This design was run with a modified .lib file in place of the original IHP SG13G2 PDK's. Gate delays, capacitances and power were changed (see the excerpt below), so these are not the results of the original IHP SG13G2. The PDK's .lef, .gds and wire RC files are unchanged.

## src/rtl/alarm_pkg.sv

```systemverilog
// Shared types and constants for the keypad alarm controller: FSM state
// encoding, the no-key code and the key-entry timeout length.
package alarm_pkg;

    typedef enum logic [2:0] {
        SHOW_TIME        = 3'd0,
        KEY_STORED       = 3'd1,
        KEY_WAITED       = 3'd2,
        KEY_ENTRY        = 3'd3,
        SHOW_ALARM       = 3'd4,
        SET_ALARM_TIME   = 3'd5,
        SET_CURRENT_TIME = 3'd6
    } state_e;

    localparam logic [3:0] NOKEY        = 4'd10;
    localparam int         TIMEOUT_SECS = 10;
    // The event fires on the pulse that would take the count past this value.
    localparam logic [3:0] CNT_MAX      = 4'(TIMEOUT_SECS - 1);

    function automatic logic is_digit(input logic [3:0] k);
        return (k < NOKEY);
    endfunction

endpackage

```

## src/rtl/key_timeout_cnt.sv

```systemverilog
// Saturating seconds counter for the key-entry states; flags the timeout on
// the pulse that arrives while the count already sits at its maximum.
module key_timeout_cnt
    import alarm_pkg::*;
(
    input  logic clock,
    input  logic reset,
    input  logic one_second,
    input  logic enable,
    input  logic clear,
    output logic time_out
);

    logic [3:0] count_q;
    logic [3:0] count_d;

    // Clear has priority over counting so a pulse on a state change is dropped.
    always_comb begin
        count_d = count_q;
        if (clear || !enable) begin
            count_d = 4'd0;
        end else if (one_second && (count_q < CNT_MAX)) begin
            count_d = count_q + 4'd1;
        end else begin
            count_d = count_q;
        end
    end

    // Count register with synchronous active-low reset.
    always_ff @(posedge clock) begin
        if (!reset) begin
            count_q <= 4'd0;
        end else begin
            count_q <= count_d;
        end
    end

    assign time_out = enable && one_second && (count_q == CNT_MAX);

endmodule

```

## src/rtl/keypad_alarm_ctrl.sv

```systemverilog
// Moore FSM sequencing keypad entry, alarm display and the alarm/time load
// strobes; all outputs come from flops tracking the state register.
module keypad_alarm_ctrl
    import alarm_pkg::*;
(
    input  logic       clock,
    input  logic       reset,
    input  logic       one_second,
    input  logic [3:0] key,
    input  logic       alarm_button,
    input  logic       time_button,
    output logic       load_new_alarm,
    output logic       load_new_time,
    output logic       show_new_time,
    output logic       show_a,
    output logic       shift
);

    state_e     state_q;
    state_e     state_d;
    logic [4:0] out_q;
    logic [4:0] out_d;
    logic       in_entry_s;
    logic       time_out_s;

    assign in_entry_s = (state_q == KEY_WAITED) || (state_q == KEY_ENTRY);

    key_timeout_cnt u_timeout (
        .clock      (clock),
        .reset      (reset),
        .one_second (one_second),
        .enable     (in_entry_s),
        .clear      (state_d != state_q),
        .time_out   (time_out_s)
    );

    // Next-state logic.
    always_comb begin
        state_d = state_q;
        case (state_q)
            SHOW_TIME: begin
                if (alarm_button)       state_d = SHOW_ALARM;
                else if (is_digit(key)) state_d = KEY_STORED;
                else                    state_d = SHOW_TIME;
            end
            KEY_STORED:       state_d = KEY_WAITED;
            KEY_WAITED: begin
                if (!is_digit(key))     state_d = KEY_ENTRY;
                else if (time_out_s)    state_d = SHOW_TIME;
                else                    state_d = KEY_WAITED;
            end
            KEY_ENTRY: begin
                if (alarm_button)       state_d = SET_ALARM_TIME;
                else if (time_button)   state_d = SET_CURRENT_TIME;
                else if (time_out_s)    state_d = SHOW_TIME;
                else if (is_digit(key)) state_d = KEY_STORED;
                else                    state_d = KEY_ENTRY;
            end
            SHOW_ALARM: begin
                if (!alarm_button)      state_d = SHOW_TIME;
                else                    state_d = SHOW_ALARM;
            end
            SET_ALARM_TIME:   state_d = SHOW_TIME;
            SET_CURRENT_TIME: state_d = SHOW_TIME;
            default:          state_d = SHOW_TIME;
        endcase
    end

    // Output decode of the upcoming state, packed as
    // {load_new_alarm, load_new_time, show_new_time, show_a, shift}.
    always_comb begin
        out_d = 5'b00000;
        case (state_d)
            KEY_STORED:       out_d = 5'b00101;
            KEY_WAITED:       out_d = 5'b00100;
            KEY_ENTRY:        out_d = 5'b00100;
            SHOW_ALARM:       out_d = 5'b00010;
            SET_ALARM_TIME:   out_d = 5'b10000;
            SET_CURRENT_TIME: out_d = 5'b01000;
            default:          out_d = 5'b00000;
        endcase
    end

    // State and output registers with synchronous active-low reset.
    always_ff @(posedge clock) begin
        if (!reset) begin
            state_q <= SHOW_TIME;
            out_q   <= 5'b00000;
        end else begin
            state_q <= state_d;
            out_q   <= out_d;
        end
    end

    assign load_new_alarm = out_q[4];
    assign load_new_time  = out_q[3];
    assign show_new_time  = out_q[2];
    assign show_a         = out_q[1];
    assign shift          = out_q[0];

endmodule
```

## config.mk

```make
export PLATFORM = ihp-sg13g2
export DESIGN_NAME = keypad_alarm_ctrl
export DESIGN_NICKNAME = d
export VERILOG_FILES = /design/src/rtl/alarm_pkg.sv /design/src/rtl/key_timeout_cnt.sv /design/src/rtl/keypad_alarm_ctrl.sv
export SDC_FILE = /design/constraint.sdc
export NUM_CORES = 1
export LEC_CHECK = 0
export BUFFER_PORTS_ARGS = -buffer_cell sg13g2_buf_1
export CAP_MARGIN = 20
export CORE_AREA = 20 20 83 86
export DETAILED_ROUTE_END_ITERATION = 6
export DIE_AREA = 0 0 103 106
export GPL_ROUTABILITY_DRIVEN = 0
export LIB_FILES = /design/modified/sg13g2_stdcell_typ_1p20V_25C.lib
export PLACE_DENSITY = 0.5
export SYNTH_ARGS = -nofsm -noshare
export SYNTH_HDL_FRONTEND = slang
export SYNTH_SLANG_ARGS = --single-unit
```

## constraint.sdc

```tcl
create_clock -name clock -period 1.9 [get_ports clock]
set_clock_uncertainty 0.2 [all_clocks]
set_input_delay 0.19 -clock clock [delete_from_list [all_inputs] [get_ports clock]]
set_output_delay 0.19 -clock clock [all_outputs]
set_load 0.02 [all_outputs]
```

## ihp-sg13g2_excerpts/config.mk

```make
# Some lines of ihp-sg13g2/config.mk
# The design's config.mk overrides what is set with ?=.
export DONT_USE_CELLS += \
sg13g2_lgcp_1 \
sg13g2_sighold \
sg13g2_slgcp_1 \
sg13g2_dfrbp_2
export IO_PLACER_V ?= Metal2
export IO_PLACER_H ?= Metal3
export MIN_ROUTING_LAYER    ?= Metal2
export MAX_ROUTING_LAYER    ?= Metal5
```

## ihp-sg13g2_excerpts/tech.lef

```lef
# Some lines of ihp-sg13g2/lef/sg13g2_tech.lef
LAYER Metal1
  TYPE ROUTING ;
  DIRECTION HORIZONTAL ;
  PITCH 0.42 ;
  WIDTH 0.16 ;
END Metal1
LAYER Metal2
  TYPE ROUTING ;
  DIRECTION VERTICAL ;
  PITCH 0.48 ;
  WIDTH 0.20 ;
END Metal2
LAYER Metal3
  TYPE ROUTING ;
  DIRECTION HORIZONTAL ;
  PITCH 0.42 ;
  WIDTH 0.20 ;
END Metal3
LAYER Metal4
  TYPE ROUTING ;
  DIRECTION VERTICAL ;
  PITCH 0.48 ;
  WIDTH 0.20 ;
END Metal4
LAYER Metal5
  TYPE ROUTING ;
  DIRECTION HORIZONTAL ;
  PITCH 0.42 ;
  WIDTH 0.20 ;
END Metal5
# Some lines of ihp-sg13g2/lef/sg13g2_stdcell.lef
SITE CoreSite
  CLASS CORE ;
  SIZE 0.48 BY 3.78 ;
END CoreSite
```

## ihp-sg13g2_excerpts/setRC.tcl

```tcl
# Some lines of ihp-sg13g2/setRC.tcl
# kohm/um and pF/um, for estimates until the routed wires are extracted.
set_layer_rc -layer Metal2 -resistance 2.53519E-03 -capacitance 1.69121E-04
set_layer_rc -layer Metal3 -resistance 1.54329E-03 -capacitance 1.82832E-04
set_layer_rc -layer Metal4 -resistance 6.31424E-04 -capacitance 1.66454E-04
set_layer_rc -layer Metal5 -resistance 6.84051E-04 -capacitance 8.57431E-05
set_wire_rc -signal -resistance 2.07259E-03 -capacitance 1.73072E-04
set_wire_rc -clock -resistance 2.48603E-03 -capacitance 1.44812E-04
```

## ihp-sg13g2_excerpts/modified/cells.lib

```liberty
/* modified .lib (not the original values) */
/* Excerpt of the modified library that the flow read. It holds, for a selection of cell families,
   the type with the most instances after synthesis (run 1). It also covers part of the worst setup
   path after synthesis (run 1). Delay tables are given for some arcs of that path, cut to the rows
   and columns near its slews and loads. Of an arc's conditions, only those that set its delay on
   the path are kept. Further tables are examples, with their first few index points only. Other
   cells, attributes and tables are omitted. */
/* /design/modified/sg13g2_stdcell_typ_1p20V_25C.lib (modified) */
library (sg13g2_stdcell_typ_1p20V_25C) {
  delay_model : table_lookup;
  capacitive_load_unit (1,pf);
  leakage_power_unit : "1pW";
  time_unit : "1ns";
  voltage_unit : "1V";
  nom_voltage : 1.2;
  power_lut_template (POWER_7x7ds1) {
    variable_1 : input_transition_time;
    variable_2 : total_output_net_capacitance;
  }
  lu_table_template (TIMING_DELAY_7x7ds1) {
    variable_1 : input_net_transition;
    variable_2 : total_output_net_capacitance;
  }
  power_lut_template (passive_POWER_7x1ds1) {
    variable_1 : input_transition_time;
  }
  cell (sg13g2_a221oi_1) {
    area : 14.5152;
    cell_leakage_power : 119.971;
    pin (Y) {
      direction : "output";
      function : "!((A1*A2)+(B1*B2)+C1)";
      max_capacitance : 0.3;
      timing () {
        related_pin : "A2";
        timing_sense : negative_unate;
        timing_type : combinational;
        when : "(A1 * B1 * !B2 * !C1)";
        cell_rise (TIMING_DELAY_7x7ds1) {
          index_1 ("0.0186, 0.0966, 0.174");
          index_2 ("0.001, 0.0234");
          values ( \
            "0.143531, 0.385118", \
            "0.180154, 0.423262", \
            "0.205034, 0.451599" \
          );
        }
      }
      internal_power () {
        related_pin : "C1";
        rise_power (POWER_7x7ds1) {
          index_1 ("0.0186, 0.0966, 0.174");
          index_2 ("0.001, 0.0234");
          values ( \
            "0.00265585, 0.00287853", \
            "0.00255374, 0.00270822", \
            "0.00264966, 0.00271174" \
          );
        }
      }
    }
    pin (A1) {
      direction : "input";
      capacitance : 0.00379718;
    }
    pin (A2) {
      direction : "input";
      capacitance : 0.00384316;
    }
    pin (B1) {
      direction : "input";
      capacitance : 0.0037434;
    }
    pin (B2) {
      direction : "input";
      capacitance : 0.00386636;
    }
    pin (C1) {
      direction : "input";
      capacitance : 0.00365555;
    }
  }
  cell (sg13g2_and3_1) {
    area : 12.7008;
    cell_leakage_power : 123.196;
    pin (X) {
      direction : "output";
      function : "(A*B*C)";
      max_capacitance : 0.3;
      timing () {
        related_pin : "A";
        timing_sense : positive_unate;
        timing_type : combinational;
        cell_rise (TIMING_DELAY_7x7ds1) {
          index_1 ("0.174, 0.3294, 0.6408");
          index_2 ("0.001, 0.0234, 0.039");
          values ( \
            "0.223067, 0.342653, 0.410833", \
            "0.274819, 0.397971, 0.46628", \
            "0.348097, 0.482756, 0.551234" \
          );
        }
      }
    }
    pin (A) {
      direction : "input";
      capacitance : 0.00311894;
    }
    pin (B) {
      direction : "input";
      capacitance : 0.00309272;
    }
    pin (C) {
      direction : "input";
      capacitance : 0.00310265;
    }
  }
  cell (sg13g2_buf_1) {
    area : 7.2576;
    cell_leakage_power : 54.0553;
    pin (X) {
      direction : "output";
      function : "A";
      max_capacitance : 0.3;
      timing () {
        related_pin : "A";
        timing_sense : positive_unate;
        timing_type : combinational;
        cell_rise (TIMING_DELAY_7x7ds1) {
          index_1 ("0.0186, 0.0966, 0.174");
          index_2 ("0.001, 0.0234, 0.039");
          values ( \
            "0.0780304, 0.181045, 0.249459", \
            "0.13027, 0.234288, 0.302814", \
            "0.162947, 0.268123, 0.336519" \
          );
        }
      }
    }
    pin (A) {
      direction : "input";
      capacitance : 0.00294241;
    }
  }
  cell (sg13g2_dfrbpq_1) {
    area : 48.9888;
    cell_leakage_power : 352.256;
    pin (Q) {
      direction : "output";
      function : "IQ";
      max_capacitance : 0.3;
      timing () {
        related_pin : "CLK";
        timing_sense : non_unate;
        timing_type : rising_edge;
        cell_rise (TIMING_DELAY_7x7ds1) {
          index_1 ("0.0186, 0.0966, 0.174");
          index_2 ("0.001, 0.0234, 0.039");
          values ( \
            "0.187574, 0.265867, 0.317846", \
            "0.23266, 0.311642, 0.363761", \
            "0.263462, 0.3423, 0.394405" \
          );
        }
      }
    }
    pin (CLK) {
      direction : "input";
      capacitance : 0.00310204;
      internal_power () {
        rise_power (passive_POWER_7x1ds1) {
          index_1 ("0.0186, 0.0966, 0.174");
          values ( \
            "0.00629668, 0.00607648, 0.00609153" \
          );
        }
      }
    }
    pin (D) {
      direction : "input";
      capacitance : 0.00158997;
    }
    pin (RESET_B) {
      direction : "input";
      capacitance : 0.00569706;
    }
    ff (IQ,IQN) {
      clear : "RESET_B'";
      clocked_on : "CLK";
      next_state : "D";
    }
  }
  cell (sg13g2_inv_1) {
    area : 5.4432;
    cell_leakage_power : 28.3514;
    pin (Y) {
      direction : "output";
      function : "!(A)";
      max_capacitance : 0.3;
      timing () {
        related_pin : "A";
        timing_sense : negative_unate;
        timing_type : combinational;
        cell_rise (TIMING_DELAY_7x7ds1) {
          index_1 ("0.0186, 0.0966, 0.174");
          index_2 ("0.001, 0.0234");
          values ( \
            "0.0339318, 0.14008", \
            "0.0657251, 0.210175", \
            "0.0816078, 0.265699" \
          );
        }
      }
    }
    pin (A) {
      direction : "input";
      capacitance : 0.0025807;
    }
  }
  cell (sg13g2_mux2_2) {
    area : 19.9584;
    cell_leakage_power : 262.898;
    pin (X) {
      direction : "output";
      function : "(!S*A0)+(S*A1)";
      max_capacitance : 0.6;
      timing () {
        related_pin : "S";
        timing_sense : negative_unate;
        timing_type : combinational;
        when : "(A0 * !A1)";
        cell_fall (TIMING_DELAY_7x7ds1) {
          index_1 ("0.174, 0.3294, 0.6408");
          index_2 ("0.001, 0.0468");
          values ( \
            "0.407786, 0.557224", \
            "0.466005, 0.615361", \
            "0.550981, 0.700055" \
          );
        }
      }
    }
    pin (A0) {
      direction : "input";
      capacitance : 0.00271664;
    }
    pin (A1) {
      direction : "input";
      capacitance : 0.00281776;
    }
    pin (S) {
      direction : "input";
      capacitance : 0.00494134;
    }
  }
  cell (sg13g2_nand3_1) {
    area : 9.072;
    cell_leakage_power : 46.2079;
    pin (Y) {
      direction : "output";
      function : "!(A*B*C)";
      max_capacitance : 0.3;
      timing () {
        related_pin : "A";
        timing_sense : negative_unate;
        timing_type : combinational;
        cell_rise (TIMING_DELAY_7x7ds1) {
          index_1 ("0.0186, 0.0966, 0.174");
          index_2 ("0.001, 0.0234");
          values ( \
            "0.0391965, 0.136762", \
            "0.0754201, 0.202523", \
            "0.093395, 0.25478" \
          );
        }
      }
    }
    pin (A) {
      direction : "input";
      capacitance : 0.00305256;
    }
    pin (B) {
      direction : "input";
      capacitance : 0.00319006;
    }
    pin (C) {
      direction : "input";
      capacitance : 0.00315792;
    }
  }
  cell (sg13g2_nor2_1) {
    area : 7.2576;
    cell_leakage_power : 53.9003;
    pin (Y) {
      direction : "output";
      function : "!(A+B)";
      max_capacitance : 0.3;
      timing () {
        related_pin : "A";
        timing_sense : negative_unate;
        timing_type : combinational;
        cell_rise (TIMING_DELAY_7x7ds1) {
          index_1 ("0.0186, 0.0966");
          index_2 ("0.001, 0.0234, 0.039");
          values ( \
            "0.0486596, 0.200584, 0.304727", \
            "0.0761083, 0.236686, 0.34118" \
          );
        }
      }
    }
    pin (A) {
      direction : "input";
      capacitance : 0.00331434;
    }
    pin (B) {
      direction : "input";
      capacitance : 0.00318178;
    }
  }
  cell (sg13g2_o21ai_1) {
    area : 9.072;
    cell_leakage_power : 72.1848;
    pin (Y) {
      direction : "output";
      function : "!((A1+A2)*B1)";
      max_capacitance : 0.3;
      timing () {
        related_pin : "A1";
        timing_sense : negative_unate;
        timing_type : combinational;
        cell_rise (TIMING_DELAY_7x7ds1) {
          index_1 ("0.0186, 0.0966");
          index_2 ("0.001, 0.0234");
          values ( \
            "0.0895676, 0.29966", \
            "0.127767, 0.343083" \
          );
        }
      }
      internal_power () {
        related_pin : "B1";
        rise_power (POWER_7x7ds1) {
          index_1 ("0.0186, 0.0966, 0.174");
          index_2 ("0.001, 0.0234");
          values ( \
            "0.00144996, 0.00188966", \
            "0.00131865, 0.00168758", \
            "0.0014456, 0.00156373" \
          );
        }
      }
    }
    pin (A1) {
      direction : "input";
      capacitance : 0.00364127;
    }
    pin (A2) {
      direction : "input";
      capacitance : 0.00360785;
    }
    pin (B1) {
      direction : "input";
      capacitance : 0.0034664;
    }
  }
  cell (sg13g2_or2_1) {
    area : 9.072;
    cell_leakage_power : 52.8517;
    pin (X) {
      direction : "output";
      function : "(A+B)";
      max_capacitance : 0.3;
      timing () {
        related_pin : "A";
        timing_sense : positive_unate;
        timing_type : combinational;
        cell_rise (TIMING_DELAY_7x7ds1) {
          index_1 ("0.0186, 0.0966, 0.174");
          index_2 ("0.001, 0.0234, 0.039");
          values ( \
            "0.113861, 0.247129, 0.334863", \
            "0.188931, 0.323257, 0.411098", \
            "0.237344, 0.373425, 0.461184" \
          );
        }
      }
    }
    pin (A) {
      direction : "input";
      capacitance : 0.00278969;
    }
    pin (B) {
      direction : "input";
      capacitance : 0.00259575;
    }
  }
  cell (sg13g2_tiehi) {
    area : 7.2576;
    cell_leakage_power : 30.1944;
    pin (L_HI) {
      direction : "output";
      function : "1";
    }
  }
  cell (sg13g2_xnor2_1) {
    area : 14.5152;
    cell_leakage_power : 95.4358;
    pin (Y) {
      direction : "output";
      function : "!(A^B)";
      max_capacitance : 0.3;
      timing () {
        related_pin : "A";
        timing_sense : non_unate;
        timing_type : combinational;
        cell_rise (TIMING_DELAY_7x7ds1) {
          index_1 ("0.0186, 0.0966, 0.174");
          index_2 ("0.001, 0.0234");
          values ( \
            "0.0734347, 0.25166", \
            "0.110616, 0.295087", \
            "0.133714, 0.332595" \
          );
        }
      }
    }
    pin (A) {
      direction : "input";
      capacitance : 0.00528448;
    }
    pin (B) {
      direction : "input";
      capacitance : 0.00478301;
    }
  }
}
```

# results with the modified .lib
# Word level (Yosys, flattened, before mapping)
# Index checks and enable logic that the tools add are counted.
[classes]
magnitude_cmp = 2
bitwise = 1
add_sub_neg = 1
muxes = 11
n_reduce_logical = 9
n_eq_ne = 12
[ops]
columns = ["operator", "n"]
rows = [
  ["5-bit one-hot mux with 5 select lines", 1],
  ["3-bit one-hot mux with 5 select lines", 1],
  ["3-bit by 2-bit == test with 1-bit output, second input constant", 4],
  ["3-bit == test, second input constant", 4],
  ["3-bit two-way mux", 4],
  ["4-bit less-than comparator, second input constant", 2],
  ["2-bit two-way mux", 4],
  ["3-bit by 1-bit == test with 1-bit output, second input constant", 2],
  ["4-bit by 1-bit adder with 4-bit output, second input constant", 1],
  ["4-bit == test, second input constant", 1],
  ["2-bit OR reduction", 2],
  ["1-bit logical AND", 3],
  ["3-bit logical NOT", 1],
  ["3-bit inequality test", 1],
  ["1-bit logical OR", 2],
  ["1-bit logical NOT", 1],
  ["1-bit two-way mux", 1],
  ["1-bit NOT", 1],
]
[totals]
register_bits = 12
out_inout_bits = 5
inputBits = 9
wordCells = 39

# Depth between registers and ports, before layout
# Gate-level depths: netlist (run 1).
[depth]
ltp_word = 11
ltp_mapped = 5
depth_no_buf = 5

# By module
# From an unflattened synthesis (run 1), not the netlist that was laid out.
[unflattened]
cells_unflattened = 75
hier_area_um2 = 1197.5
[modules_own_cells]
columns = ["mod", "instances", "area_per_inst_um2", "cells_each"]
rows = [
  ["keypad_alarm_ctrl", 1, 832.8, 53],
  ["key_timeout_cnt", 1, 364.7, 22],
]

# Worst setup path after synthesis (run 1)
# No wires, ideal clock.
[synth_path]
kind = "input to register"
startpoint = "input port key[2]"
endpoint = "register out_q[1]"
required_time_ns = 1.547
arrival_ns = 1.479
path_slack_ns = 0.068
cell_stages = 4
setup_time_ns = 0.153
cell_sequence = "o21ai_1 > mux2_2 > a221oi_1 > and3_1"
[synth_between]
elab_chain_len = 9
elab_cells_between_ends = 17
[synth_rtl]
columns = ["element", "line", "rtl"]
rows = [
  ["start, declared", "keypad_alarm_ctrl.sv:9", "input logic [3:0] key,"],
  ["4-bit less-than comparator *", "alarm_pkg.sv:21", "return (k < NOKEY);"],
  ["2-bit two-way mux", "keypad_alarm_ctrl.sv:56", "else if (is_digit(key)) state_d = KEY_STORED;"],
  ["2-bit two-way mux", "keypad_alarm_ctrl.sv:55", "else if (time_out_s) state_d = SHOW_TIME;"],
  ["3-bit two-way mux", "keypad_alarm_ctrl.sv:54", "else if (time_button) state_d = SET_CURRENT_TIME;"],
  ["3-bit two-way mux", "keypad_alarm_ctrl.sv:53", "if (alarm_button) state_d = SET_ALARM_TIME;"],
  ["3-bit one-hot mux with 5 select lines *", "keypad_alarm_ctrl.sv:40", "case (state_q)"],
  ["3-bit by 2-bit == test with 1-bit output", "keypad_alarm_ctrl.sv:73", "case (state_d)"],
  ["2-bit OR reduction (no source line)", "-", ""],
  ["5-bit one-hot mux with 5 select lines *", "keypad_alarm_ctrl.sv:73", ""],
  ["end signal, assigned", "keypad_alarm_ctrl.sv:91", "out_q <= out_d;"],
  ["end, declared", "keypad_alarm_ctrl.sv:21", "logic [4:0] out_q;"],
]
# Every way passes the cells marked *; elsewhere a longest branch is shown, timed or not.
# A chain may end at the register's enable or synchronous reset.

# Final worst setup path (run 1)
[layout_path]
startpoint = "register u_timeout.count_q[0]"
endpoint = "register out_q[2]"
[layout_between]
elab_chain_len = 9
elab_cells_between_ends = 16
[layout_rtl]
columns = ["element", "line", "rtl"]
rows = [
  ["start, declared", "key_timeout_cnt.sv:14", "logic [3:0] count_q;"],
  ["start signal, assigned", "key_timeout_cnt.sv:34", "count_q <= count_d;"],
  ["4-bit == test *", "key_timeout_cnt.sv:38", "assign time_out = enable && one_second && (count_q == CNT_MAX);"],
  ["1-bit logical AND *", "key_timeout_cnt.sv:38", ""],
  ["2-bit two-way mux", "keypad_alarm_ctrl.sv:55", ""],
  ["3-bit two-way mux", "keypad_alarm_ctrl.sv:54", ""],
  ["3-bit two-way mux", "keypad_alarm_ctrl.sv:53", ""],
  ["3-bit one-hot mux with 5 select lines *", "keypad_alarm_ctrl.sv:40", ""],
  ["3-bit by 2-bit == test with 1-bit output", "keypad_alarm_ctrl.sv:73", ""],
  ["2-bit OR reduction (no source line)", "-", ""],
  ["5-bit one-hot mux with 5 select lines *", "keypad_alarm_ctrl.sv:73", ""],
]
# Marks and branches as above.

# Use of the excerpt's cells after synthesis (run 1)
[synth_cells_by_type]
columns = ["lib_cell", "n", "area_um2"]
rows = [
  ["dfrbpq_1", 12, 587.9],
  ["o21ai_1", 7, 63.5],
  ["nor2_1", 7, 50.8],
  ["inv_1", 7, 38.1],
  ["a221oi_1", 6, 87.1],
  ["and3_1", 5, 63.5],
  ["nand3_1", 4, 36.3],
  ["or2_1", 2, 18.1],
  ["mux2_2", 1, 20.0],
  ["xnor2_1", 1, 14.5],
  ["buf_1", 1, 7.3],
  ["tiehi", 1, 7.3],
  ["other types (14)", 25, 257.6],
  ["all cells", 79, 1251.9],
]

# Worst setup path after synthesis (run 1), arc by arc
# No wires, ideal clock.
[synth_launch]
kind = "input to register"
port_arrival_ns = 0.1900
[synth_path_arcs]
columns = ["lib_cell", "arc", "edges", "in_slew_ns", "fanout", "output_load_pF", "cell_delay_ns"]
rows = [
  ["o21ai_1", "A1 -> Y", "fall -> rise", 0.0000, 4, 0.0151, 0.2120],
  ["mux2_2", "S -> X", "rise -> fall", 0.2436, 2, 0.0068, 0.4529],
  ["a221oi_1", "A2 -> Y", "fall -> rise", 0.0825, 5, 0.0167, 0.3437],
  ["and3_1", "A -> X", "rise -> rise", 0.3382, 1, 0.0016, 0.2801],
]
[synth_path_end]
arrival_ns = 1.4787
required_time_ns = 1.5467
path_slack_ns = 0.0680

# results with the modified .lib
==> results by group, run 1 <==
Setup path
  • CP Class: reg2reg
  • CP top delay family: simple AND/OR/NAND/NOR gates
  • Crit path capture type: flop
  • Worst path cell trace: and3_1 > nand3_1 > a221oi_1 > buf_2 > a21oi_2
  • CP max stage delay: 0.40 ns
  • Crit path DAT: 1.82 ns
  • Crit Path Max Fanout: 4
  • Worst Path Required: 1.86 ns
  • CP startpoint kind: flop
  • Crit path buf inv count: 1
  • Critical path's slowest cell: a221oi_1

Yosys
  • Avg Cell Area, Syn: 15.8 um2
  • Synthesis Warnings: 1
  • Cells after Synth: 79
  • Netlist cell types: 26
  • Syn Std Cell Area: 1250 um2
  • Sequential element share of the synthesized area: 47.0%
  • Synth Register Bits: 12

Final layout
  • Diode count: 0
  • Post-layout util: 42.3%
  • Area Growth Syn to Fin: 27.4%
  • Fin cells: 120
  • Post-layout net count: 131
  • Most frequent cells in the layout: buf_1 (23), tiehi (12), dfrbpq_1 (11), buf_2 (8)
  • Commonest non-fill, non-tap cell in the layout: buf_1
  • Layout cell share with drive strength beyond 1: 13.3%
  • Fillers: 242

Placed design
  • Post-DP HPWL: 1.74 mm
  • I/O Buffers: 12
  • Setup slack at placement: -0.0976 ns
  • Placed Instances: 116

CTS
  • CTS tree: built
  • Max clock buf depth: 2
  • Clock tree root driver cell: buf_2
  • Num CTS Buffers: 3
  • Htree depth: 1
  • CTS sink cnt: 12
  • Worst-path clk slew: 0.12 ns
  • Worst skew pair latency: 0.28 ns
  • Hold Buf Count CTS: 0

STA
  • Fin crit period: 1.86 ns
  • Setup WS post-layout: 0.0399 ns
  • Rel. slew slack: 87.0%
  • Max-fanout violation count: 0
  • RSZ-0062 raised after global routing: true
  • Fmax: 538 MHz
  • Fin. max-slew vios: 0
  • # setup viols final: 0
  • Final hold vios: 0
  • Crit share post-route: 97.9%
  • Worst slew pin tran: 0.327 ns

Power
  • Worst VDD drop: 0.758 mV
  • Leakage: 74.8 nW
  • Total power: 0.351 mW
  • Power Dens Cells: 220 nW/um2

Global route
  • Pin count of the biggest net entering global routing: 8
  • Total global-route track usage: 2.93%
  • Grt ovf: 0
  • Vias in the first global route: 632
  • First-pass GRT wire length: 3.50 mm
  • Initial antenna violation count: 0

Detailed routing
  • Total number of vias: 632
  • Detailed Route Iter0 Violations: 45
  • Final WL: 2.17 mm
  • Metal3 WL: 975 um
  • Metal4 wire len: 40 um
  • Top Layer Used: Metal4
  • Drt first pass iters: 4
  • Drt via density: 5.27
  • # DRC: 0
  • Routed len/inst: 18.1 um
  • Routed Metal2 length: 1.16 mm
  • Post-DRT Antenna Nets: 0

Die
  • IO Count: 14
  • Core ar.: 3770 um2
  • Tap cells: 0
  • Starting density of the core: 33.2%
  • Die ar.: 10900 um2
  • Row count: 16
  • Die X: 103 um
  • Chip height: 106 um

Run status
  • Outcome: completed

Worst hold path
  • Class of the worst hold path: in2reg

Job
  • Max Cap Viol: 0
==> synthesized netlist by cell type <==
master    number  share of area (%)
dfrbpq_1      12                 47
nor2_1         7                4.1
xnor2_1        1                1.2
a221oi_1       6                7.0
nand2b_1       2                1.4
o21ai_1        7                5.1
or4_1          1                1.2
nand3b_1       2                2.0
nor3_1         3                2.2
and3_1         5                5.1
a21o_1         2                2.0
buf_1          1               0.58
nor2b_2        1                1.0
nand4_1        1               0.87
or3_1          1                1.0
tiehi          1               0.58
nand3_1        4                2.9
mux2_2         1                1.6
nand2_1        2                1.2
nor2_2         1               0.87
nor4_1         2                1.7
a21oi_1        3                2.2
inv_1          7                3.0
nor2b_1        1               0.72
or2_1          2                1.4
and2_1         3                2.2
==> logic make-up after synthesis <==
logic type / count (synthesis) / share of synthesized area, %
AOI/OAI and AO/OA: 18 / 16.2
DFF: 12 / 47.0
and+or+nand+nor: 38 / 29.9
buffers and inverters: 8 / 3.62
other: 1 / 0.580
muxes: 1 / 1.59
xor gates and xnor gates: 1 / 1.16
==> path summary, 6_finish.rpt <==
kind / from / endpoint / slack (ns) / cells after the start
hold / removal: reset / state_q[0] / 0.04 / 3
setup / recovery: u_timeout.count_q[0] / out_q[2] / 0.04 / 5
setup reg to reg: u_timeout.count_q[0] / out_q[2] / 0.04 / 5
hold reg to reg: u_timeout.count_q[2] / u_timeout.count_q[2] / 0.28 / 2
==> worst reg2reg max path, stage by stage (launching register included) <==
cell      delay (ns)
dfrbpq_1        0.26
and3_1          0.22
nand3_1         0.30
a221oi_1        0.40
buf_2           0.28
a21oi_2         0.08
==> state kept, by name, summed over array words and instances (netlist names) <==
| name | cells |
|---|---|
| u_timeout.count_q | 4 |
| state_q | 3 |
| out_q | 5 |
==> layout make-up <==
class                      instances  area (um2)  share of cell area [%]
multi-input combinational         58         640                    40.2
sequential                        12         590                    37.0
timing repair buffer              28         212                    13.3
tie                               12        87.1                    5.46
inverter                           7        38.1                    2.39
clock buffer                       3        27.2                    1.71
==> report_power, final <==
part	total [mW]	switching (mW)	internal (mW)
Combinational	0.0641	0.0409	0.0232
Sequential	0.203	0.00400	0.199
Clock	0.0839	0.0545	0.0294
==> metal layers <==
layer | GRT usage (%) | vias up
Metal2 | 7.40 | 256
Metal3 | 4.71 | 10
Metal4 | 0 | 0
Metal5 | 0 | -
Metal1 | - | 366
==> timing repair <==
action / in CTS / in global routing
setup buffers: 0 / 1
setup endpoints to repair: 0 / 11
resized for setup: 0 / 7
==> per-stage QoR <==
stage	hold WS, ns	TNS [ns]	cell area, um2
5_1_grt	0.0460	-0.497	1590
3_5_place_dp	0.254	-0.593	1530
4_1_cts	0.0277	0	1550
3_3_place_gp	0.251	-0.660	1530
6_report	0.0410	0	1590
2_1_floorplan	0.134	0	1330
Power figures use the tool's default switching activity.
==> inputs of run 2 (changes only) <==
--- a/config.mk
+++ b/config.mk
@@ -5,6 +5,7 @@
 export SDC_FILE = /design/constraint.sdc
 export NUM_CORES = 1
 export LEC_CHECK = 0
+export ABC_CLOCK_PERIOD_IN_PS = 1900
 export BUFFER_PORTS_ARGS = -buffer_cell sg13g2_buf_1
 export CAP_MARGIN = 20
 export CORE_AREA = 20 20 83 86
@@ -12,7 +13,7 @@
 export DIE_AREA = 0 0 103 106
 export GPL_ROUTABILITY_DRIVEN = 0
 export LIB_FILES = /design/modified/sg13g2_stdcell_typ_1p20V_25C.lib
-export PLACE_DENSITY = 0.5
+export PLACE_DENSITY = 0.53
 export SYNTH_ARGS = -nofsm -noshare
 export SYNTH_HDL_FRONTEND = slang
 export SYNTH_SLANG_ARGS = --single-unit
# results with the modified .lib
==> run 2 against run 1 <==
Non-clock buffer count rose by 7. Cell count grew 5.8%. Count of clock-buffer cells in the layout did not move. Flip-flop and latch count stayed put. Sequential share of layout area is 0.54 points lower. Critical endpoint unchanged. Critical path type unchanged. Utilization increased by 0.62 points. Die area unchanged.
==> results by group, run 2 (synthesis gave the netlist of run 1 again) <==
Placed design
  • Post-DP HPWL: 1.79 mm
  • I/O Buffers: 12
  • Placed cell area: 1540 um2
  • Setup slack at placement: -0.101 ns

STA
  • Fmax: 543 MHz
  • Max-fanout violation count: 0
  • Crit share post-route: 97.0%
  • # setup viols final: 0
  • Final hold vios: 0
  • Worst slew pin tran: 0.375 ns
  • RSZ-0062 raised after global routing: true
  • Fin crit period: 1.84 ns
  • Fin. max-slew vios: 0
  • Setup WS post-layout: 0.0575 ns
  • Rel. slew slack: 85.0%

Detailed routing
  • Drt via density: 5.28
  • Final WL: 2.25 mm
  • Metal4 wire len: 62 um
  • Routed len/inst: 17.7 um
  • Post-DRT Antenna Nets: 0
  • Routed Metal2 length: 1.15 mm
  • Total number of vias: 671
  • Drt first pass iters: 3
  • Detailed Route Iter0 Violations: 46
  • # DRC: 0
  • Metal3 WL: 1.03 mm

CTS
  • Worst skew pair latency: 0.29 ns
  • Num CTS Buffers: 3
  • CTS tree: built
  • Clock tree root driver cell: buf_2
  • Htree depth: 1
  • Worst-path clk slew: 0.11 ns
  • Max clock buf depth: 2
  • CTS sink cnt: 12
  • Hold Buf Count CTS: 0

Setup path
  • Crit path DAT: 1.80 ns
  • Cells on worst reg2reg path: 5
  • Worst Path Required: 1.86 ns
  • Reg-to-reg slack, setup: 0.06 ns
  • CP startpoint kind: flop
  • Worst R2R End: out_q[2]
  • Setup crit start: u_timeout.count_q[3]
  • Crit path capture: out_q[2]
  • Crit Path Max Fanout: 4
  • CP Class: reg2reg
  • Beginning of the worst register-to-register path: u_timeout.count_q[3]
  • Crit path capture type: flop

Power
  • Internal: 0.253 mW
  • Leakage: 72.0 nW
  • Total power: 0.353 mW
  • Worst VDD drop: 1.38 mV
  • Sequential Power Share: 57.9%
  • Power Dens Cells: 218 nW/um2
  • P_sw: 0.0996 mW
  • Clk network pwr share: 24.2%
  • Sw frac: 28.2%
  • Combinational share of power: 18.0%

Final layout
  • Largest reg by FF count: out_q
  • Commonest non-fill, non-tap cell in the layout: buf_1
  • Final Cell Area: 1620 um2
  • Area Growth Syn to Fin: 29.3%
  • Fillers: 258
  • Max FFs per register: 5
  • Layout cell share with drive strength beyond 1: 7.87%
  • Post-layout net count: 138
  • Diode count: 0
  • Top Registers: out_q x5, u_timeout.count_q x4, state_q x3
  • Most frequent cells in the layout: buf_1 (33), tiehi (12), dfrbpq_1 (11)

Global route
  • Grt ovf: 0
  • First-pass GRT wire length: 3.52 mm
  • Total global-route track usage: 3.06%
  • Vias in the first global route: 663
  • Pin count of the biggest net entering global routing: 7
  • Initial antenna violation count: 0

Job
  • Max Cap Viol: 0

Die
  • Die X: 103 um
  • Die ar.: 10900 um2
  • Row count: 16
  • Tap cells: 0
  • Starting density of the core: 33.2%
  • IO Count: 14
  • Chip height: 106 um
  • Core ar.: 3770 um2

Worst hold path
  • HP Start: reset
  • Class of the worst hold path: in2reg

Run status
  • Outcome: completed
## run 2: cell count changes in the layout (fill, tap and decap cells not counted)
cell	delta
buf_2	-3
buf_1	+10
a21oi_2	-2
nor4_2	-1
a21oi_1	+2
nor4_1	+1
## run 2: how the worst min path moves through the flow
| stage | slack [ns] | to | depth (start not counted) |
|---|---|---|---|
| finish | 0.01 | out_q[2] | 3 |
| global route | 0.02 | out_q[2] | 3 |
| CTS | 0.006 | out_q[2] | 3 |
| detailed placement | 0.26 | u_timeout.count_q[2] | 2 |
| global placement | 0.24 | u_timeout.count_q[2] | 2 |
| floorplan | 0.13 | out_q[2] | 2 |
## run 2: layout make-up
type / count / area (um2) / share of cell area (%)
multi-input cells: 58 / 619 / 38.2
flip-flops and latches: 12 / 590 / 36.4
repair buffers: 35 / 258 / 15.9
tie cells: 12 / 87.1 / 5.38
inverters: 7 / 38.1 / 2.35
clock buffers: 3 / 27.2 / 1.68
## run 2: power groups by stage
stage	registers, mW	logic (mW)	clock network [mW]
final	0.204	0.0634	0.0852
after global routing	0.204	0.0716	0.0999
after CTS	0.204	0.0619	0.0904
after detailed placement	0.210	0.0595	0
after global placement	0.210	0.0596	0
after floorplan	0.213	0.0316	0
## run 2: worst max-delay path, cell delays in order, from the launching register on
cell and delay, ns:
dfrbpq_1 0.26, and3_1 0.22, nand3_1 0.28, a221oi_1 0.43
buf_1 0.24, a21oi_1 0.08
## run 2: metrics by stage
stage	cells	hold slack (ns)	util, %	TNS [ns]
3_5_place_dp	119	0.259	40.9	-0.537
3_3_place_gp	119	0.243	40.9	-0.302
2_1_floorplan	90	0.134	-	0
6_report	127	0.0119	42.9	0
5_1_grt	127	0.0188	42.9	-0.188
4_1_cts	126	0.00570	42.5	0
## run 2: routing by layer
metal / vias to the layer above / part of all wire [%] / track usage [%]
Metal1: 382 / - / -
Metal2: 281 / 51 / 7.91
Metal3: 8 / 46 / 4.71
Metal4: 0 / 2.8 / 0.138
Metal5: - / 0 / 0
## run 2: repair_timing
| action | 4_1_cts | 5_1_grt |
|---|---|---|
| endpoints found under the hold margin | 0 | 0 |
| gates resized for setup | 0 | 2 |
| pin swaps | 4 | 2 |
| setup endpoints to repair | 5 | 10 |
| setup buffers | 4 | 1 |
==> inputs of run 3 (changes only) <==
--- a/config.mk
+++ b/config.mk
@@ -6,7 +6,7 @@
 export NUM_CORES = 1
 export LEC_CHECK = 0
 export ABC_CLOCK_PERIOD_IN_PS = 1900
-export BUFFER_PORTS_ARGS = -buffer_cell sg13g2_buf_1
+export BUFFER_PORTS_ARGS = -buffer_cell sg13g2_buf_2
 export CAP_MARGIN = 20
 export CORE_AREA = 20 20 83 86
 export DETAILED_ROUTE_END_ITERATION = 6
@@ -14,6 +14,7 @@
 export GPL_ROUTABILITY_DRIVEN = 0
 export LIB_FILES = /design/modified/sg13g2_stdcell_typ_1p20V_25C.lib
 export PLACE_DENSITY = 0.53
+export SETUP_SLACK_MARGIN = 0.5
 export SYNTH_ARGS = -nofsm -noshare
 export SYNTH_HDL_FRONTEND = slang
 export SYNTH_SLANG_ARGS = --single-unit
# results with the modified .lib
==> run 3 against run 2 <==
Power rose by 1.3%. Register-to-register slack barely moved. Final area rose by 6.3%. Largest cell class unchanged. Flip-flop and latch count did not move. Combinational power rose by 11%. Cell count rose by 2.4%. Setup slack improved by 0.0085 ns. First-iteration DRC count fell by 6.5%. Worst hold slack improved by 0.0083 ns. Critical endpoint is now out_q[1]. Via count rose by 2.1%.
==> results by group, run 3 (synthesis gave the netlist of run 1 again) <==
Run status
  • Outcome: completed

Global route
  • Pin count of the biggest net entering global routing: 9
  • Vias in the first global route: 719
  • Initial antenna violation count: 0
  • Grt ovf: 0
  • First-pass GRT wire length: 4.00 mm
  • Total global-route track usage: 3.31%

Setup path
  • Reg-to-reg slack, setup: 0.07 ns
  • CP Class: reg2reg
  • Worst Path Required: 1.85 ns
  • Crit path capture: out_q[1]
  • Cells on worst reg2reg path: 6
  • CP startpoint kind: flop
  • Worst R2R End: out_q[1]
  • Crit path capture type: flop
  • Crit path DAT: 1.78 ns
  • Setup crit start: u_timeout.count_q[3]
  • Beginning of the worst register-to-register path: u_timeout.count_q[3]
  • Crit Path Max Fanout: 4

Placed design
  • Post-DP HPWL: 1.90 mm
  • Setup slack at placement: -0.0554 ns
  • I/O Buffers: 12
  • Placed Instances: 119
  • Placed cell area: 1570 um2

Power
  • Total power: 0.357 mW
  • Leakage: 70.1 nW
  • Power Dens Cells: 208 nW/um2
  • Worst VDD drop: 1.47 mV

CTS
  • Num CTS Buffers: 3
  • Clock tree root driver cell: buf_2
  • Worst-path clk slew: 0.11 ns
  • Max clock buf depth: 2
  • CTS sink cnt: 12
  • CTS tree: built
  • Htree depth: 1
  • Worst skew pair latency: 0.29 ns

Job
  • Max Cap Viol: 0

Detailed routing
  • Routed len/inst: 18.6 um
  • Total number of vias: 685
  • Drt first pass iters: 4
  • Detailed Route Iter0 Violations: 43
  • # DRC: 0
  • Final WL: 2.42 mm
  • Post-DRT Antenna Nets: 0
  • Drt via density: 5.27

STA
  • Worst slew pin tran: 0.263 ns
  • Final hold vios: 0
  • Fmax: 545 MHz
  • Fin. max-slew vios: 0
  • Final setup TNS: 0 ns
  • Crit share post-route: 96.5%
  • # setup viols final: 0
  • Setup WS post-layout: 0.0660 ns
  • Fin crit period: 1.83 ns
  • Min Hold Slack: 0.0202 ns
  • RSZ-0062 raised after global routing: true
  • Rel. slew slack: 89.5%
  • Max-fanout violation count: 0

Final layout
  • Diode count: 0
  • Post-layout net count: 141
  • Most frequent cells in the layout: buf_2 (20), buf_1 (20), tiehi (12), dfrbpq_1 (9), o21ai_1 (7)
  • Area of the multi-input gates: 657 um2
  • Max FFs per register: 5
  • Fillers: 250
  • Post-layout util: 45.6%
  • Area Growth Syn to Fin: 37.4%
  • Fin cells: 130
  • Largest reg by FF count: out_q
  • Layout cell share with drive strength beyond 1: 26.9%
  • Final Cell Area: 1720 um2
  • Top Registers: out_q x5, u_timeout.count_q x4, state_q x3
  • Register Area: 593 um2

Die
  • IO Count: 14
  • Die ar.: 10900 um2
  • Row count: 16
  • Starting density of the core: 33.2%
  • Die X: 103 um
  • Core ar.: 3770 um2
  • Chip height: 106 um
  • Tap cells: 0

Worst hold path
  • Hold path cells: 3
  • Class of the worst hold path: in2reg
run 3: how the worst min path moves through the flow:
stage,from,endpoint,slack (ns)
detailed placement,u_timeout.count_q[2],u_timeout.count_q[2],0.25
global route,reset,out_q[2],0.004
CTS,reset,out_q[0],0.004
floorplan,reset,out_q[2],0.13
finish,reset,out_q[0],0.02
global placement,u_timeout.count_q[2],u_timeout.count_q[2],0.25
run 3: metal layers:
layer   GRT usage, %  wire, um  up-vias  part of all wire, %
Metal1             -         -      385                    -
Metal2          8.83      1350      296                   56
Metal3          5.00      1040        4                   43
Metal4             0        19        0                 0.79
Metal5             0         0        -                    0
run 3: timing repair:
item | 4_1_cts | 5_1_grt
setup buffers | 5 | 2
hold endpoints to repair | 2 | 0
pin swaps | 6 | 6
gates resized for setup | 2 | 11
hold buffers | 1 | 0
setup endpoints to repair | 12 | 12
run 3: area by class of cell:
type / instances / area share, %
flip-flops and latches: 12 / 34.5
clock buffers: 3 / 1.58
tie cells: 12 / 5.06
multi-input cells: 58 / 38.2
inverters: 7 / 2.32
repair buffers: 38 / 18.4
run 3: where the power goes:
| group | internal [mW] | switching, mW |
|---|---|---|
| Sequential | 0.200 | 0.00415 |
| Combinational | 0.0276 | 0.0427 |
| Clock | 0.0293 | 0.0534 |
| Total | 0.257 | 0.100 |
run 3: critical path, stage by stage (launching register included):
cell      delay, ns
dfrbpq_2       0.26
and3_1         0.22
buf_1          0.14
nand4_1        0.19
a221oi_1       0.23
buf_2          0.24
and3_1         0.21
